[src/rtl/aes_core_scheduler.sv]
// Round-robin front end sharing one AES-128 core among NREQ requesters.
// Latches the winner's key/block, pulses core_start, waits for core_valid under a watchdog, returns the result.
module aes_core_scheduler #(
  parameter int NREQ    = 2,
  parameter int TIMEOUT = 64
) (
  input  logic                 clk,
  input  logic                 rst_n,
  input  logic [NREQ-1:0]      req_valid,
  output logic [NREQ-1:0]      req_ready,
  input  logic [NREQ*128-1:0]  req_key,
  input  logic [NREQ*128-1:0]  req_data,
  output logic [NREQ-1:0]      rsp_valid,
  input  logic [NREQ-1:0]      rsp_ready,
  output logic [127:0]         rsp_data,
  output logic                 rsp_err,
  output logic                 core_start,
  output logic [127:0]         core_key,
  output logic [127:0]         core_din,
  input  logic                 core_valid,
  input  logic [127:0]         core_dout
);
  localparam int GW = (NREQ > 1) ? $clog2(NREQ) : 1;
  localparam int WW = $clog2(TIMEOUT);

  typedef enum logic [1:0] {IDLE, ISSUE, WAIT, RESP} state_t;

  state_t        state;
  logic [GW-1:0] grant, last_grant, pick, cand;
  logic          pick_ok;
  logic [WW-1:0] wdog;
  logic [127:0]  keys [NREQ];
  logic [127:0]  blks [NREQ];

  for (genvar g = 0; g < NREQ; g++) begin : g_unpack
    assign keys[g] = req_key[128*g +: 128];
    assign blks[g] = req_data[128*g +: 128];
  end

  // Walk candidates starting just after the last grant, wrapping at NREQ-1.
  always_comb begin
    pick    = '0;
    pick_ok = 1'b0;
    cand    = last_grant;
    for (int i = 0; i < NREQ; i++) begin
      cand = (cand == GW'(NREQ-1)) ? '0 : cand + 1'b1;
      if (!pick_ok && req_valid[cand]) begin
        pick    = cand;
        pick_ok = 1'b1;
      end
    end
  end

  // Gated by rst_n so every output reads 0 while reset is held.
  always_comb begin
    req_ready = '0;
    if (rst_n && state == IDLE && pick_ok) req_ready[pick] = 1'b1;
  end

  assign core_start = (state == ISSUE);

  always_ff @(posedge clk or negedge rst_n) begin
    if (!rst_n) begin
      state      <= IDLE;
      grant      <= '0;
      last_grant <= GW'(NREQ-1);
      wdog       <= '0;
      core_key   <= '0;
      core_din   <= '0;
      rsp_data   <= '0;
      rsp_err    <= 1'b0;
      rsp_valid  <= '0;
    end else begin
      case (state)
        IDLE: if (pick_ok) begin
          grant    <= pick;
          core_key <= keys[pick];
          core_din <= blks[pick];
          state    <= ISSUE;
        end
        ISSUE: begin
          wdog  <= '0;
          state <= WAIT;
        end
        WAIT: begin
          // core_valid takes priority over a simultaneous watchdog expiry
          if (core_valid) begin
            rsp_data         <= core_dout;
            rsp_err          <= 1'b0;
            rsp_valid[grant] <= 1'b1;
            state            <= RESP;
          end else if (wdog == WW'(TIMEOUT-2)) begin
            rsp_data         <= '0;
            rsp_err          <= 1'b1;
            rsp_valid[grant] <= 1'b1;
            state            <= RESP;
          end else begin
            wdog <= wdog + 1'b1;
          end
        end
        RESP: if (rsp_ready[grant]) begin
          last_grant <= grant;
          rsp_valid  <= '0;
          state      <= IDLE;
        end
        default: state <= IDLE;
      endcase
    end
  end
endmodule

[config.mk]
export PLATFORM = asap7
export DESIGN_NAME = aes_core_scheduler
export DESIGN_NICKNAME = d
export VERILOG_FILES = /design/src/rtl/aes_core_scheduler.sv
export SDC_FILE = /design/constraint.sdc
export NUM_CORES = 1
export LEC_CHECK = 0
export BUFFER_PORTS_ARGS = -buffer_cell BUFx4_ASAP7_75t_R
export CAP_MARGIN = 20
export CORE_AREA = 0.8 0.8 34.5 34.7
export CORNER = WC
export CTS_BUF_LIST = BUFx8_ASAP7_75t_R
export DETAILED_ROUTE_END_ITERATION = 16
export DIE_AREA = 0 0 35.3 35.5
export SYNTH_ARGS = -nofsm -noshare
export SYNTH_HDL_FRONTEND = slang
export SYNTH_SLANG_ARGS = --single-unit
export TNS_END_PERCENT = 1
[constraint.sdc]
# times in ps, capacitances in fF
create_clock -name clk -period 530 [get_ports clk]
set_clock_uncertainty 20 [all_clocks]
set_input_delay 106 -clock clk [delete_from_list [all_inputs] [get_ports clk]]
set_output_delay 106 -clock clk [all_outputs]
set_load 2 [all_outputs]
[asap7_excerpts/config.mk]
# Some lines of asap7/config.mk
# The design's config.mk overrides what is set with ?=.
export DONT_USE_CELLS          = *x1p*_ASAP7* *xp*_ASAP7*
export DONT_USE_CELLS          += SDF* ICG*
export PLACE_DENSITY ?= 0.60
export MIN_ROUTING_LAYER       ?= M2
export MIN_CLK_ROUTING_LAYER   ?= M4
export MAX_ROUTING_LAYER       ?= M7
[asap7_excerpts/tech.lef]
# Some lines of asap7/lef/asap7_tech_1x_201209.lef
LAYER M2
  TYPE ROUTING ;
  DIRECTION HORIZONTAL ;
  WIDTH 0.018 ;
  PITCH 0.045 0.036 ;
END M2
LAYER M3
  TYPE ROUTING ;
  DIRECTION VERTICAL ;
  PITCH 0.036 ;
  WIDTH 0.018 ;
END M3
LAYER M4
  TYPE ROUTING ;
  DIRECTION HORIZONTAL ;
  PITCH 0.048 ;
  WIDTH 0.024 ;
END M4
LAYER M5
  TYPE ROUTING ;
  DIRECTION VERTICAL ;
  PITCH 0.048 ;
  WIDTH 0.024 ;
END M5
LAYER M6
  TYPE ROUTING ;
  DIRECTION HORIZONTAL ;
  PITCH 0.064 ;
  WIDTH 0.032 ;
END M6
LAYER M7
  TYPE ROUTING ;
  DIRECTION VERTICAL ;
  PITCH 0.064 ;
  WIDTH 0.032 ;
  TYPE ROUTING ;
  DIRECTION VERTICAL ;
END M7
# Some lines of asap7/lef/asap7sc7p5t_28_R_1x_220121a.lef
SITE asap7sc7p5t
  CLASS CORE ;
  SIZE 0.054 BY 0.270 ;
END asap7sc7p5t
[asap7_excerpts/setRC.tcl]
# Some lines of asap7/setRC.tcl
# kohm/um and fF/um, for estimates until the routed wires are extracted.
set_layer_rc -layer M2 -resistance 4.62311E-02 -capacitance 1.84542E-01
set_layer_rc -layer M3 -resistance 3.63251E-02 -capacitance 1.53955E-01
set_layer_rc -layer M4 -resistance 2.03083E-02 -capacitance 1.89434E-01
set_layer_rc -layer M5 -resistance 1.93005E-02 -capacitance 1.71593E-01
set_layer_rc -layer M6 -resistance 1.18619E-02 -capacitance 1.76146E-01
set_layer_rc -layer M7 -resistance 1.25311E-02 -capacitance 1.47030E-01
set_wire_rc -signal -resistance 3.23151E-02 -capacitance 1.73323E-01
set_wire_rc -clock -resistance 5.13971E-02 -capacitance 1.44549E-01
[asap7_excerpts/cells.lib]
/* An excerpt, not the whole library; the values are those that the flow read. Cells: for some kinds
   of gate, the type with the most total area after synthesis of run 1. It also covers part of the
   worst setup path after synthesis of run 1. Some of that path's arcs have their delay table, in
   full. Further tables are examples, with their first few index points only. Units and nominal
   conditions, the same in each file, are given once. Everything else is left out. */
/* asap7/lib/NLDM/asap7sc7p5t_AO_RVT_SS_nldm_211120.lib.gz */
library (asap7sc7p5t_AO_RVT_SS_nldm_211120) {
  delay_model : table_lookup;
  capacitive_load_unit (1,ff);
  leakage_power_unit : "1pW";
  time_unit : "1ps";
  voltage_unit : "1V";
  nom_temperature : 100;
  nom_voltage : 0.63;
  operating_conditions (PVT_0P63V_100C) {
    process : 1;
    temperature : 100;
    voltage : 0.63;
  }
  cell (AO21x1_ASAP7_75t_R) {
    area : 0.08748;
    leakage_power () {
      value : 1595.57;
    }
    pin (Y) {
      direction : output;
      function : "(A1 * A2) + (B)";
    }
    pin (A1) {
      direction : input;
      capacitance : 0.514506;
    }
    pin (A2) {
      direction : input;
      capacitance : 0.528252;
    }
    pin (B) {
      direction : input;
      capacitance : 0.529141;
    }
  }
}
/* asap7/lib/NLDM/asap7sc7p5t_OA_RVT_SS_nldm_211120.lib.gz */
library (asap7sc7p5t_OA_RVT_SS_nldm_211120) {
  power_lut_template (power_template_7x7_x1) {
    variable_1 : input_transition_time;
    variable_2 : total_output_net_capacitance;
  }
  cell (OA211x2_ASAP7_75t_R) {
    area : 0.11664;
    leakage_power () {
      value : 2244.72;
    }
    pin (Y) {
      direction : output;
      function : "(A1 * B * C) + (A2 * B * C)";
      internal_power () {
        related_pin : "C";
        when : "(!A1 * A2 * B)";
        rise_power (power_template_7x7_x1) {
          index_1 ("5, 10");
          index_2 ("1.44, 2.88");
          values ( \
            "0.144204, 0.147983", \
            "0.143526, 0.147316" \
          );
        }
      }
    }
    pin (A1) {
      direction : input;
      capacitance : 0.452518;
    }
    pin (A2) {
      direction : input;
      capacitance : 0.481403;
    }
    pin (B) {
      direction : input;
      capacitance : 0.364942;
    }
    pin (C) {
      direction : input;
      capacitance : 0.375156;
    }
  }
}
/* asap7/lib/NLDM/asap7sc7p5t_SEQ_RVT_SS_nldm_220123.lib */
library (asap7sc7p5t_SEQ_RVT_SS_nldm_220123) {
  lu_table_template (delay_template_7x7) {
    variable_1 : input_net_transition;
    variable_2 : total_output_net_capacitance;
  }
  power_lut_template (passive_power_template_7x1) {
    variable_1 : input_transition_time;
  }
  cell (DFFASRHQNx1_ASAP7_75t_R) {
    area : 0.37908;
    leakage_power () {
      value : 4004.39;
    }
    pin (QN) {
      direction : output;
      function : "IQN";
      timing () {
        related_pin : "CLK";
        timing_sense : non_unate;
        timing_type : rising_edge;
        cell_fall (delay_template_7x7) {
          index_1 ("5, 10, 20, 40, 80, 160, 320");
          index_2 ("0.72, 1.44, 2.88, 5.76, 11.52, 23.04, 46.08");
          values ( \
            "80.3453, 89.6984, 103.894, 124.444, 157.11, 215.258, 327.35", \
            "82.1774, 91.5516, 105.75, 126.286, 158.988, 217.08, 329.112", \
            "85.879, 95.2297, 109.433, 129.978, 162.66, 220.817, 332.963", \
            "92.7843, 102.134, 116.347, 136.878, 169.595, 227.733, 339.94", \
            "103.8, 113.186, 127.4, 147.952, 180.674, 238.76, 350.848", \
            "119.48, 128.851, 143.06, 163.615, 196.357, 254.443, 366.515", \
            "141.763, 151.05, 165.217, 185.76, 218.484, 276.574, 388.898" \
          );
        }
      }
    }
    pin (CLK) {
      direction : input;
      capacitance : 0.433982;
      internal_power () {
        when : "(!D * !RESETN * !SETN * !QN)";
        rise_power (passive_power_template_7x1) {
          index_1 ("5, 10, 20");
          values ( \
            "0.212268, 0.210696, 0.208206" \
          );
        }
      }
    }
    pin (D) {
      direction : input;
      capacitance : 0.527811;
    }
    pin (RESETN) {
      direction : input;
      capacitance : 0.704025;
    }
    pin (SETN) {
      direction : input;
      capacitance : 1.02641;
    }
    ff (IQN,IQNN) {
      clear : "!SETN";
      clocked_on : "CLK";
      next_state : "!D";
      preset : "!RESETN";
    }
  }
}
/* asap7/lib/NLDM/asap7sc7p5t_SIMPLE_RVT_SS_nldm_211120.lib.gz */
library (asap7sc7p5t_SIMPLE_RVT_SS_nldm_211120) {
  lu_table_template (delay_template_7x7_x1) {
    variable_1 : input_net_transition;
    variable_2 : total_output_net_capacitance;
  }
  cell (NAND2x1_ASAP7_75t_R) {
    area : 0.08748;
    leakage_power () {
      value : 1019.9;
    }
    pin (Y) {
      direction : output;
      function : "(!A) + (!B)";
    }
    pin (A) {
      direction : input;
      capacitance : 0.924899;
    }
    pin (B) {
      direction : input;
      capacitance : 0.924444;
    }
  }
  cell (NOR2x1_ASAP7_75t_R) {
    area : 0.08748;
    pin (Y) {
      direction : output;
      function : "(!A * !B)";
      timing () {
        related_pin : "A";
        timing_sense : negative_unate;
        timing_type : combinational;
        cell_fall (delay_template_7x7_x1) {
          index_1 ("5, 10, 20, 40, 80, 160, 320");
          index_2 ("0.72, 1.44, 2.88, 5.76, 11.52, 23.04, 46.08");
          values ( \
            "12.0386, 15.6286, 22.8026, 36.8278, 64.767, 120.513, 231.886", \
            "13.7228, 17.4208, 24.5666, 38.6405, 66.4963, 122.243, 233.643", \
            "17.4058, 21.118, 28.2535, 42.3532, 70.3399, 125.952, 237.205", \
            "23.6587, 28.3449, 35.9602, 49.8647, 77.89, 133.478, 244.721", \
            "32.5823, 38.8807, 49.1963, 65.5221, 93.3472, 148.663, 259.699", \
            "45.3184, 54.0087, 68.5181, 90.6727, 124.382, 180.645, 290.304", \
            "63.9678, 75.7201, 95.4401, 126.185, 173.026, 242.659, 353.637" \
          );
        }
      }
    }
    pin (A) {
      direction : input;
      capacitance : 0.940205;
    }
    pin (B) {
      direction : input;
      capacitance : 0.955654;
    }
  }
}
Word-level counts from Yosys, hierarchy flattened
Cells that the tools add are included.
W data, S select, Z words.
{"block": "classes", "eq_ne": 9, "mux": 38, "add_sub_neg": 3, "magnitude_cmp": 7, "bitwise": 2, "n_reduce_logical": 16}
{"op": "$mux W128", "n": 8}
{"op": "$mux W1", "n": 16}
{"op": "$mux W2", "n": 7}
{"op": "$mux W6", "n": 2}
{"op": "$pmux W6 S2", "n": 1}
{"op": "$reduce_and A3 Y1", "n": 3}
{"op": "$lt A1 B2 Y1 const B", "n": 4}
{"op": "$ne A2 B2 Y1 const B", "n": 4}
{"op": "$pmux W2 S4", "n": 1}
{"op": "$add A6 B1 Y6 const B", "n": 1}
{"op": "$eq A6 B6 Y1 const B", "n": 1}
{"op": "$reduce_and A2 Y1", "n": 3}
{"op": "$reduce_bool A2 Y1", "n": 3}
{"op": "$logic_and A1 B1 Y1", "n": 5}
{"op": "$eq A2 B2 Y1 const B", "n": 2}
{"op": "$pmux W2 S2", "n": 1}
{"op": "$ne A3 B3 Y1 const B", "n": 1}
{"op": "$add A1 B1 Y1 const B", "n": 2}
{"op": "$demux W1 S1", "n": 2}
{"op": "$eq A2 B1 Y1 const B", "n": 1}
{"op": "$ge A1 B1 Y1 const B", "n": 2}
{"op": "$ge A2 B2 Y1 const B", "n": 1}
{"op": "$logic_not A2 Y1", "n": 1}
{"op": "$not A1 Y2", "n": 1}
{"op": "other kinds (2)", "n": 2}
{"block": "word_totals", "output_inout_bits": 390, "ff_bits": 397, "elab_cells": 84, "in_bits": 647}

Longest topological paths before layout
Gate-level depths: netlist of run 1.
{"block": "logic_depth", "ltp_word": 13, "depth_mapped": 8, "ltp_nobuf": 5}

Least setup slack after synthesis of run 1
Ideal clock, no wire load.
{"block": "synth_path", "path_type": "reg2out", "from": "register state[1]", "to": "output req_ready[0]", "n_path_buf": 4, "stages_incl_launch_ff": 8, "slack_ps": 53.7, "t_arrival_ps": 350.3, "path_cell_list": "DFFASRHQNx1 BUFx2 AND2x2 OAI21x1 BUFx3 BUFx2 BUFx2 NOR2x1"}
{"block": "synth_via", "elab_chain_cells": 4}
{"element": "start: declaration", "line_no": "28", "rtl": "state_t state;"}
{"element": "start signal: assignment", "line_no": "64", "rtl": "state <= IDLE;"}
{"element": "start signal: assignment", "line_no": "79", "rtl": "state <= ISSUE;"}
{"element": "start signal: assignment", "line_no": "83", "rtl": "state <= WAIT;"}
{"element": "$logic_not A2 Y1", "line_no": "57", "rtl": "if (rst_n && state == IDLE && pick_ok) req_ready[pick] = 1'b1;"}
{"element": "$logic_and A1 B1 Y1 (2 in series)", "line_no": "57"}
{"element": "$mux W2", "line_no": "57"}
{"element": "end: declaration", "line_no": "10", "rtl": "output logic [NREQ-1:0] req_ready,"}
Every way passes these cells.

Final worst setup path of run 1
{"block": "layout_path", "from": "register last_grant", "to": "register core_key[97]"}
{"block": "layout_via", "elab_chain_cells": 12, "word_cells_on_any_way": 19}
{"element": "start: declaration", "line_no": "29", "rtl": "logic [GW-1:0] grant, last_grant, pick, cand;"}
{"element": "start signal: assignment", "line_no": "66", "rtl": "last_grant <= GW'(NREQ-1);"}
{"element": "start signal: assignment", "line_no": "102", "rtl": "last_grant <= grant;"}
{"element": "$add A1 B1 Y1", "line_no": "46", "rtl": "cand = (cand == GW'(NREQ-1)) ? '0 : cand + 1'b1;"}
{"element": "$mux W1 *", "line_no": "46"}
{"element": "$add A1 B1 Y1 / $mux W1 (equally long branches)", "line_no": "46, 47"}
{"element": "$mux W1, on equally long branches", "line_no": "46, 47"}
{"element": "$mux W1 (implied by the code)", "line_no": "47", "rtl": "if (!pick_ok && req_valid[cand]) begin"}
{"element": "$mux W1 (implied by the code) / $logic_not A1 Y1 (equally long branches)", "line_no": "47"}
{"element": "$logic_and A1 B1 Y1", "line_no": "47"}
{"element": "$mux W1", "line_no": "47"}
{"element": "$not A1 Y2 (implied by the code)", "line_no": "77", "rtl": "core_key <= keys[pick];"}
{"element": "$mux W128 (implied by the code) (3 in series)", "line_no": "77"}
{"element": "end signal: assignment", "line_no": "77"}
{"element": "end: declaration", "line_no": "18", "rtl": "output logic [127:0] core_key,"}
Every way passes the cells marked *; elsewhere a longest branch is shown, timed or not. The select of a mux whose other input is x is not followed.
A chain may end at the register's enable or synchronous reset.

Cells and area after synthesis of run 1, for the excerpt's cell types
{"cell": "DFFASRHQNx1", "n": 397, "area_um2": 150.495}
{"cell": "OA211x2", "n": 258, "area_um2": 30.093}
{"cell": "AO21x1", "n": 260, "area_um2": 22.745}
{"cell": "NAND2x1", "n": 260, "area_um2": 22.745}
{"cell": "NOR2x1", "n": 5, "area_um2": 0.437}
{"cell": "other types (22)", "n": 1169, "area_um2": 91.796}
{"cell": "total", "n": 2349, "area_um2": 318.311}

Slew, load and delay along the worst setup path after synthesis of run 1
Ideal clock, no wire load.
{"block": "synth_launch", "path_type": "reg2out", "launch_clk_at_ps": 0.0}
{"cell": "DFFASRHQNx1", "pins": "CLK to QN", "edges": "rise to fall", "in_slew_ps": 0.0, "output_load_fF": 0.51, "arc_delay_ps": 75.7}
{"cell": "BUFx2", "pins": "A to Y", "edges": "fall to fall", "in_slew_ps": 32.1, "output_load_fF": 5.41, "arc_delay_ps": 48.8}
{"cell": "AND2x2", "pins": "A to Y", "edges": "fall to fall", "in_slew_ps": 34.0, "output_load_fF": 1.67, "arc_delay_ps": 40.8}
{"cell": "OAI21x1", "pins": "B to Y", "edges": "fall to rise", "in_slew_ps": 16.8, "output_load_fF": 0.59, "arc_delay_ps": 11.6}
{"cell": "BUFx3", "pins": "A to Y", "edges": "rise to rise", "in_slew_ps": 24.3, "output_load_fF": 5.06, "arc_delay_ps": 37.4}
{"cell": "BUFx2", "pins": "A to Y", "edges": "rise to rise", "in_slew_ps": 30.3, "output_load_fF": 6.23, "arc_delay_ps": 49.9}
{"cell": "BUFx2", "pins": "A to Y", "edges": "rise to rise", "in_slew_ps": 49.7, "output_load_fF": 5.49, "arc_delay_ps": 53.3}
{"cell": "NOR2x1", "pins": "A to Y", "edges": "rise to fall", "in_slew_ps": 44.9, "output_load_fF": 2.00, "arc_delay_ps": 32.7}
{"block": "synth_path_end", "t_arrival_ps": 350.3, "t_required_ps": 404.0, "slack_ps": 53.7}

==> flow_summary.ini, run 1 <==
[detailed_routing]
drt_iter0_drc = 738
ant_nets = 0
dr_wl_m3_mm = 5.00
dr.pass1.iters = 4
vias = 28999
wl_mm = 11.9
vias_per_cell = 7.11
m4WireLength_mm = 1.80
wl_m2_mm = 4.07
drcViolationCount = 0
wl_per_cell_um = 2.92

[setup_path]
r2r_start = last_grant
worstPathArrival_ps = 605
end_kind = flip-flop
setup.worst_path.start = last_grant
critical_path.max_fanout = 31
cp.required_ps = 611
path_class = reg -> reg
start_kind = flip-flop

[yosys]
synth_warnings = 1
synth_seq_area_share_pct = 47.3
ys_ff_latch = 397
syn-instance-count = 2349
synth.top_cell.area_share_pct = 47.3
synth.distinct_cells = 27
synth_top_flop_cell = DFFASRHQNx1
syn_area_um2 = 318
yosys.area.top_type = DFFASRHQNx1
avgSynthCellArea_um2 = 0.136
synth.most_common_cell = INVx1
yosys-top-cells-count = INVx1, DFFASRHQNx1, AO21x1, NAND2x1
synthArstFlopShare_pct = 100
synth_area_leaders = DFFASRHQNx1, OA211x2, OA21x2

[cells_and_area]
area_growth_pct = 43.1
drive_above_1_share_pct = 49.8
insertedDiodeCount = 0
final_area_um2 = 455
final_cells = 4077
multi_input_area_um2 = 121
fillCellCount = 5692
seq_area_um2 = 150
fin_nets = 4375

[timing]
setup_violations = 0
slew_viol_final = 19
finalHoldViolCount = 0
fin_crit_sh_pct = 98.8
min_period_ps = 523
setup-tns-final_ps = 0
clock.fmax_mhz = 1910
tightest_slew_ps = 326
fin_ws_ps = 6.50
maxSlewHeadroom_pct = -1.98
rsz0062_at_grt = true
hold_ws_ps = 24.3

[power]
p_leak_uw = 4.80
powerDensity_nw_per_um2 = 9460
peakVddDrop_uv = 2430

[die]
dieArea_um2 = 1250
die_h_um = 35.5
placementRows = 125
core_region_area_um2 = 1140
ios = 1037
die_w_um = 35.3
start_util_pct = 28.0

[clocking]
cts_buffer_depth = 3
cts_num_sinks = 397
worstSkewPairLatency_ps = 132
htree_levels = 2
cts_tree = done
cts-root-buf = BUFx8
cts_made_buffers = 54
clk_pin_slew_worst_paths_ps = 22

[global_routing]
track_usage_pct = 11.0
grt_overflow = 0
grt_pass1_vias = 26374
grt_max_degree = 112
grt_first_pass_wirelength_mm = 16.7

[placement]
dp_hpwl_mm = 9.09
gp_congestion = 0.627
io_buffers = 1036
placed_area_um2 = 432
place_worst_setup_slack_ps = 60.4
place_inst = 3845

[flow_run]
drv_cap = 0

[hold_path]
worstHoldPathType = in -> async

[outcome]
violations = slew limit
status = complete, but fails checks
worst paths after layout:
| check | end | slack [ps] | depth (start not counted) |
|---|---|---|---|
| max in group asynchronous | rsp_data[127] | 342 | 3 |
| hold reg to reg | rsp_err | 70 | 1 |
| hold / removal | core_din[19] | 24 | 3 |
| min in group clk | rsp_data[31] | 25 | 3 |
| setup reg to reg | core_key[97] | 7 | 6 |
| setup / recovery | core_key[97] | 7 | 6 |
layer usage:
layer | global-route usage [%] | share of wire (%) | vias to the layer above
M1 | - | - | 10159
M2 | 24.0 | 34 | 15539
M3 | 19.3 | 42 | 2528
M4 | 6.08 | 15 | 757
M5 | 5.38 | 8.6 | 14
M6 | 0 | 0.025 | 2
M7 | 0 | 0 | -
sequential cells by signal, indices dropped and copies added (netlist names):
| register | count |
|---|---|
| core_din | 128 |
| core_key | 128 |
| grant | 1 |
| last_grant | 1 |
| rsp_data | 128 |
| rsp_err | 1 |
| rsp_valid | 2 |
| state | 2 |
| wdog | 6 |
layout by cell type, fill, tap and decap left out, drive strengths merged:
cell type     n
DFFASRHQN   397
OA21        258
OA31          1
TIEHI       397
AND3          2
OAI21         3
NAND3         1
OAI22         1
AND4          2
INV         426
OA211       258
XNOR2         1
NOR2          5
BUF        1341
AO32        134
NAND2       260
OR5           1
AND2          6
OR2           1
OR4           3
AO21        260
AOI21         2
OR3           3
AOI22         1
logic make-up after synthesis:
kind of cell,synth area share (%)
flip-flops,47.3
AO/OA/AOI/OAI,30.1
buffers and inverters,14.6
AND/OR/NAND/NOR,7.89
XOR/XNOR,0.0504
other,0.0137
through the flow:
stage                     power, uW  utilization, %
after floorplan                2950               -
after global placement         3700            38.1
after detailed placement       3700            38.1
after CTS                      4320            40.1
after global routing           4470            40.1
final                          4310            40.1
where the power goes:
part	total [uW]	internal, uW	switching, uW
Sequential	1430	1220	209
Clock	597	332	265
Combinational	2280	1240	1040
what timing repair did:
| action | CTS | global route |
|---|---|---|
| setup buffers | 4 | 5 |
| pin swaps | 1 | 2 |
| endpoints found under the setup margin | 3 | 26 |
| hold buffers | 131 | 0 |
| hold endpoints to repair | 171 | 0 |
area by class of cell:
cell class	count	area share (%)
clock buffer	65	2.50
clock inverter	27	0.304
inverter	399	3.85
multi-input combinational	1203	26.6
sequential	397	33.0
tap	313	2.00
tie	397	3.81
timing repair buffer	1276	27.9
worst max-delay path: stages (launching register included):
cell,delay [ps]
DFFASRHQNx1,98
BUFx6f,35
BUFx2,73
BUFx2,114
OA211x2,72
AO21x1,30
OA21x2,33
Power figures use the tool's default switching activity.
==> inputs of run 2 (changes only) <==
--- a/config.mk
+++ b/config.mk
@@ -5,13 +5,15 @@
 export SDC_FILE = /design/constraint.sdc
 export NUM_CORES = 1
 export LEC_CHECK = 0
+export ABC_AREA = 1
 export BUFFER_PORTS_ARGS = -buffer_cell BUFx4_ASAP7_75t_R
 export CAP_MARGIN = 20
-export CORE_AREA = 0.8 0.8 34.5 34.7
+export CORE_AREA = 0.8 0.8 34.7 34.9
 export CORNER = WC
 export CTS_BUF_LIST = BUFx8_ASAP7_75t_R
 export DETAILED_ROUTE_END_ITERATION = 16
-export DIE_AREA = 0 0 35.3 35.5
+export DIE_AREA = 0 0 35.5 35.7
+export GPL_TIMING_DRIVEN = 0
 export SYNTH_ARGS = -nofsm -noshare
 export SYNTH_HDL_FRONTEND = slang
 export SYNTH_SLANG_ARGS = --single-unit
==> run 2 against run 1 <==
Against the previous run: the flow finishes with violations (setup timing); first-iteration DRC count down 21%; wire length up 0.80%; worst hold slack worse by 13 ps; setup slack worse by 23 ps; critical path depth unchanged; largest cell class is now buffers; largest power group unchanged.
==> flow_summary.ini, run 2 <==
[outcome]
status = complete, but fails checks
violations = setup timing

[flow_run]
drv_cap = 0

[detailed_routing]
dr_wl_m3_mm = 5.06
dr.pass1.iters = 4
wl_per_cell_um = 2.64
drcViolationCount = 0
ant_nets = 0
vias = 28503
wl_mm = 12.0
m4WireLength_mm = 2.02
drt_iter0_drc = 586
vias_per_cell = 6.26
wl_m2_mm = 4.10

[setup_path]
crit_chain = OAI21x1 > BUFx6f > BUFx12f > NOR2x2 > AND2x4 > BUFx6f
cp.buffers_inverters = 3
worst_path_largest_cell_delay_ps = 118
start_kind = flip-flop
cp.required_ps = 404
worstPathArrival_ps = 421
worst_path_max_delay_cell = DFFASRHQNx1
crit_family = flip-flops
critical_path.max_fanout = 4
path_common_cell = BUFx6f
path_class = reg -> out
end_kind = output pin

[yosys]
synthAdderAreaFrac_pct = 0
syn_area_um2 = 304
syn-instance-count = 2285
synth_compound_area_share_pct = 26.6
synth.top_cell.area_share_pct = 49.5
synth_warnings = 1
yosys-top-cells-count = INVx1, DFFASRHQNx1, OAI22x1, NOR2x1, AO21x1
synth_comb_area_leader = compound AO/OA/AOI/OAI gates
avgSynthCellArea_um2 = 0.133
synth.most_common_cell = INVx1
synth-simple-area-share_pct = 8.59
synth_top_flop_cell = DFFASRHQNx1
synth.distinct_cells = 21
synth_area_leaders = DFFASRHQNx1, OAI22x1, INVx1
synthArstFlopShare_pct = 100
yosys.area.top_type = DFFASRHQNx1
synth_xor_xnor_area_share_pct = 0.106
ys_ff_latch = 397
synth_seq_area_share_pct = 49.5

[clocking]
cts_tree = done
htree_levels = 2
worstSkewPairLatency_ps = 134
clk_pin_slew_worst_paths_ps = 22
cts-root-buf = BUFx8
cts_buffer_depth = 3
cts_made_buffers = 54
cts_num_sinks = 397

[timing]
fin_ws_ps = -16.5
rsz0062_at_grt = true
tightest_slew_ps = 202
maxSlewHeadroom_pct = 37.0
setup_violations = 2
clock.fmax_mhz = 1830
setup-tns-final_ps = -28.3
slew_viol_final = 0
min_period_ps = 547
finalHoldViolCount = 0
fin_crit_sh_pct = 103

[global_routing]
grt_max_degree = 84
grt_overflow = 0
grt_first_pass_wirelength_mm = 16.7
track_usage_pct = 10.9
grt_pass1_vias = 26408

[placement]
io_buffers = 1036
place_worst_setup_slack_ps = -88.7
gp_congestion = 0.619
placed_area_um2 = 438
dp_hpwl_mm = 9.48

[cells_and_area]
seq_area_um2 = 150
fin_nets = 4843
area_growth_pct = 59.6
mostFrequentLayoutCells = BUFx4, INVx1, BUFx2
final_area_um2 = 485
top_regs = core_din (128), core_key (128), rsp_data (128)
drive_above_1_share_pct = 40.3
insertedDiodeCount = 0
final_common_cell = BUFx4
fillCellCount = 5866
multi_input_area_um2 = 107

[power]
powerDensity_nw_per_um2 = 8720
power_frac_comb_pct = 49.9
peakVddDrop_uv = 2170
pwr-share-seq_pct = 35.1
p_leak_uw = 5.21
clock_power_share_pct = 15.1
swShare_pct = 37.3
p_sw_uw = 1580
p_int_uw = 2640

[die]
die_w_um = 35.5
core_region_area_um2 = 1150
ios = 1037
start_util_pct = 26.4
die_h_um = 35.7
dieArea_um2 = 1270
placementRows = 126

[hold_path]
worstHoldPathType = in -> reg
==> run 2: cell types whose count changed in the layout (fill, tap and decap cells not counted), moves of 8 or more <==
cell,previous run,this run
AO32x1,134,0
BUFx2,162,512
BUFx3,32,24
BUFx5,15,0
BUFx6f,33,19
INVx1,417,797
NAND2x1,259,12
NOR2x1,5,266
OA211x2,258,0
OA21x2,258,1
OAI22x1,1,389
==> run 2: cell type report <==
class | count | area share (%)
Buffer | 140 | 2.49
Clock buffer | 70 | 2.53
Clock inverter | 27 | 0.322
Inverter | 788 | 7.13
Multi-Input combinational cell | 956 | 22.1
Sequential cell | 397 | 31.0
Tap cell | 316 | 1.90
Tie cell | 397 | 3.58
Timing Repair Buffer | 1462 | 28.9
==> run 2: final timing paths <==
kind / from / to / slack, ps / cells after the start
max: last_grant / req_ready[1] / -17 / 6
min: req_data[5] / core_din[5] / 12 / 4
max reg2reg: state[0] / core_key[14] / 13 / 9
min reg2reg: core_din[68] / core_din[68] / 62 / 1
max in group asynchronous: rst_n / core_din[78] / 302 / 6
min in group asynchronous: rst_n / core_key[78] / 22 / 3
==> run 2: kinds of logic after synthesis <==
family	count (synthesis)
flops	397
buf+inv	931
xor+xnor	2
compound gates	660
simple gates	294
other cells	1
==> run 2: routing by layer <==
layer | vias to the layer above | share of wire (%) | GRT usage [%]
M1 | 10440 | - | -
M2 | 15028 | 34 | 23.4
M3 | 2386 | 42 | 19.4
M4 | 643 | 17 | 7.29
M5 | 6 | 6.8 | 4.28
M6 | 0 | 0.017 | 0
M7 | - | 0 | 0
==> run 2: power by group through the flow <==
stage,clock network (uW),registers [uW],logic (uW)
detailed placement,0,1490,2050
CTS,646,1480,2110
floorplan,0,1450,1130
global route,672,1500,2210
global placement,0,1500,2040
finish,636,1480,2110
==> run 2: per-stage QoR <==
step	util, %	instances	hold WS [ps]	power, uW
floorplan	-	2681	43.2	2580
detailed placement	38.1	4038	62.2	3550
global route	42.1	4553	0.311	4380
finish	42.1	4553	11.5	4230
CTS	41.9	4529	0.730	4240
global placement	37.9	4033	61.7	3540
==> run 2: what timing repair did <==
action	in CTS	in global routing
endpoints found under the setup margin	29	122
pin swaps	2	2
gates cloned	0	3
setup buffers	10	16
hold endpoints to repair	426	106
hold buffers	385	8
==> run 2: worst register-to-register path, stage delays in order (launching register included) <==
cell	delay, ps
DFFASRHQNx1	102
NAND2x2	23
BUFx6f	32
NOR2x2	31
BUFx2	47
INVx2	24
BUFx2	61
BUFx3	70
AO21x1	49
OAI22x1	22
==> inputs of run 3 (changes only) <==
--- a/config.mk
+++ b/config.mk
@@ -8,12 +8,16 @@
 export ABC_AREA = 1
 export BUFFER_PORTS_ARGS = -buffer_cell BUFx4_ASAP7_75t_R
 export CAP_MARGIN = 20
+export CELL_PAD_IN_SITES_DETAIL_PLACEMENT = 1
+export CELL_PAD_IN_SITES_GLOBAL_PLACEMENT = 2
 export CORE_AREA = 0.8 0.8 34.7 34.9
 export CORNER = WC
 export CTS_BUF_LIST = BUFx8_ASAP7_75t_R
 export DETAILED_ROUTE_END_ITERATION = 16
 export DIE_AREA = 0 0 35.5 35.7
 export GPL_TIMING_DRIVEN = 0
+export PLACE_DENSITY_LB_ADDON = 0.1
+export SLEW_MARGIN = 30
 export SYNTH_ARGS = -nofsm -noshare
 export SYNTH_HDL_FRONTEND = slang
 export SYNTH_SLANG_ARGS = --single-unit
==> run 3 against run 2 <==
Against the previous run: sequential share of layout area grew 0.051 points; critical endpoint unchanged; non-clock buffer count shrank 11; critical path depth is the same; setup slack gained 27 ps; the flow now finishes without violations; largest cell class unchanged.
==> flow_summary.ini, run 3 (same netlist as run 2, synthesis figures left out) <==
[cells_and_area]
final_area_um2 = 484
fin_nets = 4834
final_common_cell = BUFx4
top_regs = core_din (128), core_key (128), rsp_data (128)
final_cells = 4538
utilization_pct = 42.0
insertedDiodeCount = 0
fillCellCount = 7715
area_growth_pct = 59.3
drive_above_1_share_pct = 39.9
mostFrequentLayoutCells = BUFx4, INVx1, BUFx2

[die]
die_h_um = 35.7
dieArea_um2 = 1270
placementRows = 126
ios = 1037
core_region_area_um2 = 1150
start_util_pct = 26.4
die_w_um = 35.5

[clocking]
htree_levels = 2
worstSkewPairLatency_ps = 135
cts_tree = done
cts_num_sinks = 397
cts_buffer_depth = 3
clk_pin_slew_worst_paths_ps = 22
cts_made_buffers = 56
cts-root-buf = BUFx8

[setup_path]
r2r_start = last_grant
start_kind = flip-flop
end_kind = output pin
worst_path_max_delay_cell = DFFASRHQNx1
worst_path_largest_cell_delay_ps = 100
r2r_slack_ps = 25
setup.worst_path.start = last_grant
r2r_cells = 7
path_common_cell = BUFx6f
critical_path.max_fanout = 3
worstPathArrival_ps = 394
rr_endpoint = core_din[88]
cp-endpoint = req_ready[1]
path_class = reg -> out
cp.required_ps = 404
crit_chain = OAI21x1 > BUFx6f > BUFx12f > NOR2x2 > AND2x4 > BUFx6f

[detailed_routing]
drcViolationCount = 0
vias_per_cell = 6.30
wl_mm = 13.0
ant_nets = 0
vias = 28593
dr.pass1.iters = 4
wl_per_cell_um = 2.86
drt_iter0_drc = 432

[power]
powerDensity_nw_per_um2 = 8690
peakVddDrop_uv = 2410
power_uw = 4210
p_leak_uw = 5.20

[placement]
dp_hpwl_mm = 10.5
placed_area_um2 = 439
place_inst = 4040
io_buffers = 1036
gp_congestion = 0.598

[timing]
rsz0062_at_grt = true
maxSlewHeadroom_pct = 48.1
slew_viol_final = 0
hold_ws_ps = 13.8
clock.fmax_mhz = 1920
tightest_slew_ps = 166
setup_violations = 0
finalHoldViolCount = 0
fin_crit_sh_pct = 98.1
min_period_ps = 520

[global_routing]
grt_max_degree = 101
track_usage_pct = 12.1
grt_first_pass_wirelength_mm = 18.3
grt_overflow = 0
grt_pass1_vias = 28690

[hold_path]
worstHoldPathType = in -> reg

[outcome]
status = complete, no violations

[flow_run]
drv_cap = 0
## run 3: stage by stage
| step | setup slack (ps) | setup TNS, ps |
|---|---|---|
| 3_5_place_dp | -91.3 | -465 |
| 3_3_place_gp | -647 | -125017 |
| 5_1_grt | -17.0 | -55.1 |
| 6_report | 10.1 | 0 |
| 2_1_floorplan | 60.8 | 0 |
| 4_1_cts | -14.5 | -22.1 |
## run 3: area by class of cell
class | instances | area, um^2 | share of cell area, %
Sequential cell | 397 | 150 | 31.1
Timing Repair Buffer | 1450 | 140 | 29.0
Multi-Input combinational cell | 956 | 107 | 22.2
Inverter | 788 | 34.6 | 7.14
Tie cell | 397 | 17.4 | 3.59
Buffer | 141 | 12.0 | 2.49
Clock buffer | 65 | 11.4 | 2.35
Tap cell | 316 | 9.21 | 1.90
Clock inverter | 28 | 1.36 | 0.280
## run 3: how the worst min path moves through the flow
stage,from,to,slack [ps],cells past startpoint
final,req_key[5],core_key[5],14,4
after CTS,req_data[159],core_din[31],0.7,3
after global routing,req_key[118],core_key[118],0.03,4
after floorplan,rst_n,last_grant,43,0
after global placement,core_key[27],core_key[27],62,1
after detailed placement,core_din[34],core_din[34],62,1
## run 3: report_power, final
| group | total, uW | internal (uW) | switching [uW] |
|---|---|---|---|
| Clock | 602 | 331 | 270 |
| Sequential | 1480 | 1210 | 270 |
| Combinational | 2120 | 1070 | 1050 |
## run 3: critical path, delay by kind of cell (launching register included)
| family | cells | cell delay (ps) |
|---|---|---|
| compound gates | 1 | 29 |
| buf+inv | 3 | 87 |
| flops | 1 | 100 |
| simple gates | 2 | 43 |
## run 3: repair_timing
| item | in CTS | in global routing |
|---|---|---|
| gates cloned | 4 | 0 |
| setup buffers | 11 | 1 |
| setup endpoints to repair | 5 | 87 |
| pin swaps | 5 | 2 |
| hold endpoints to repair | 483 | 3 |
| hold buffers | 387 | 3 |
## run 3: layer usage
layer,GRT usage [%],routed length [um],vias up
M3,20.6,5230,1964
M1,-,-,10416
M2,24.5,4460,15459
M6,0,0,2
M7,0,3,-
M5,7.64,1440,6
M4,7.71,1870,746
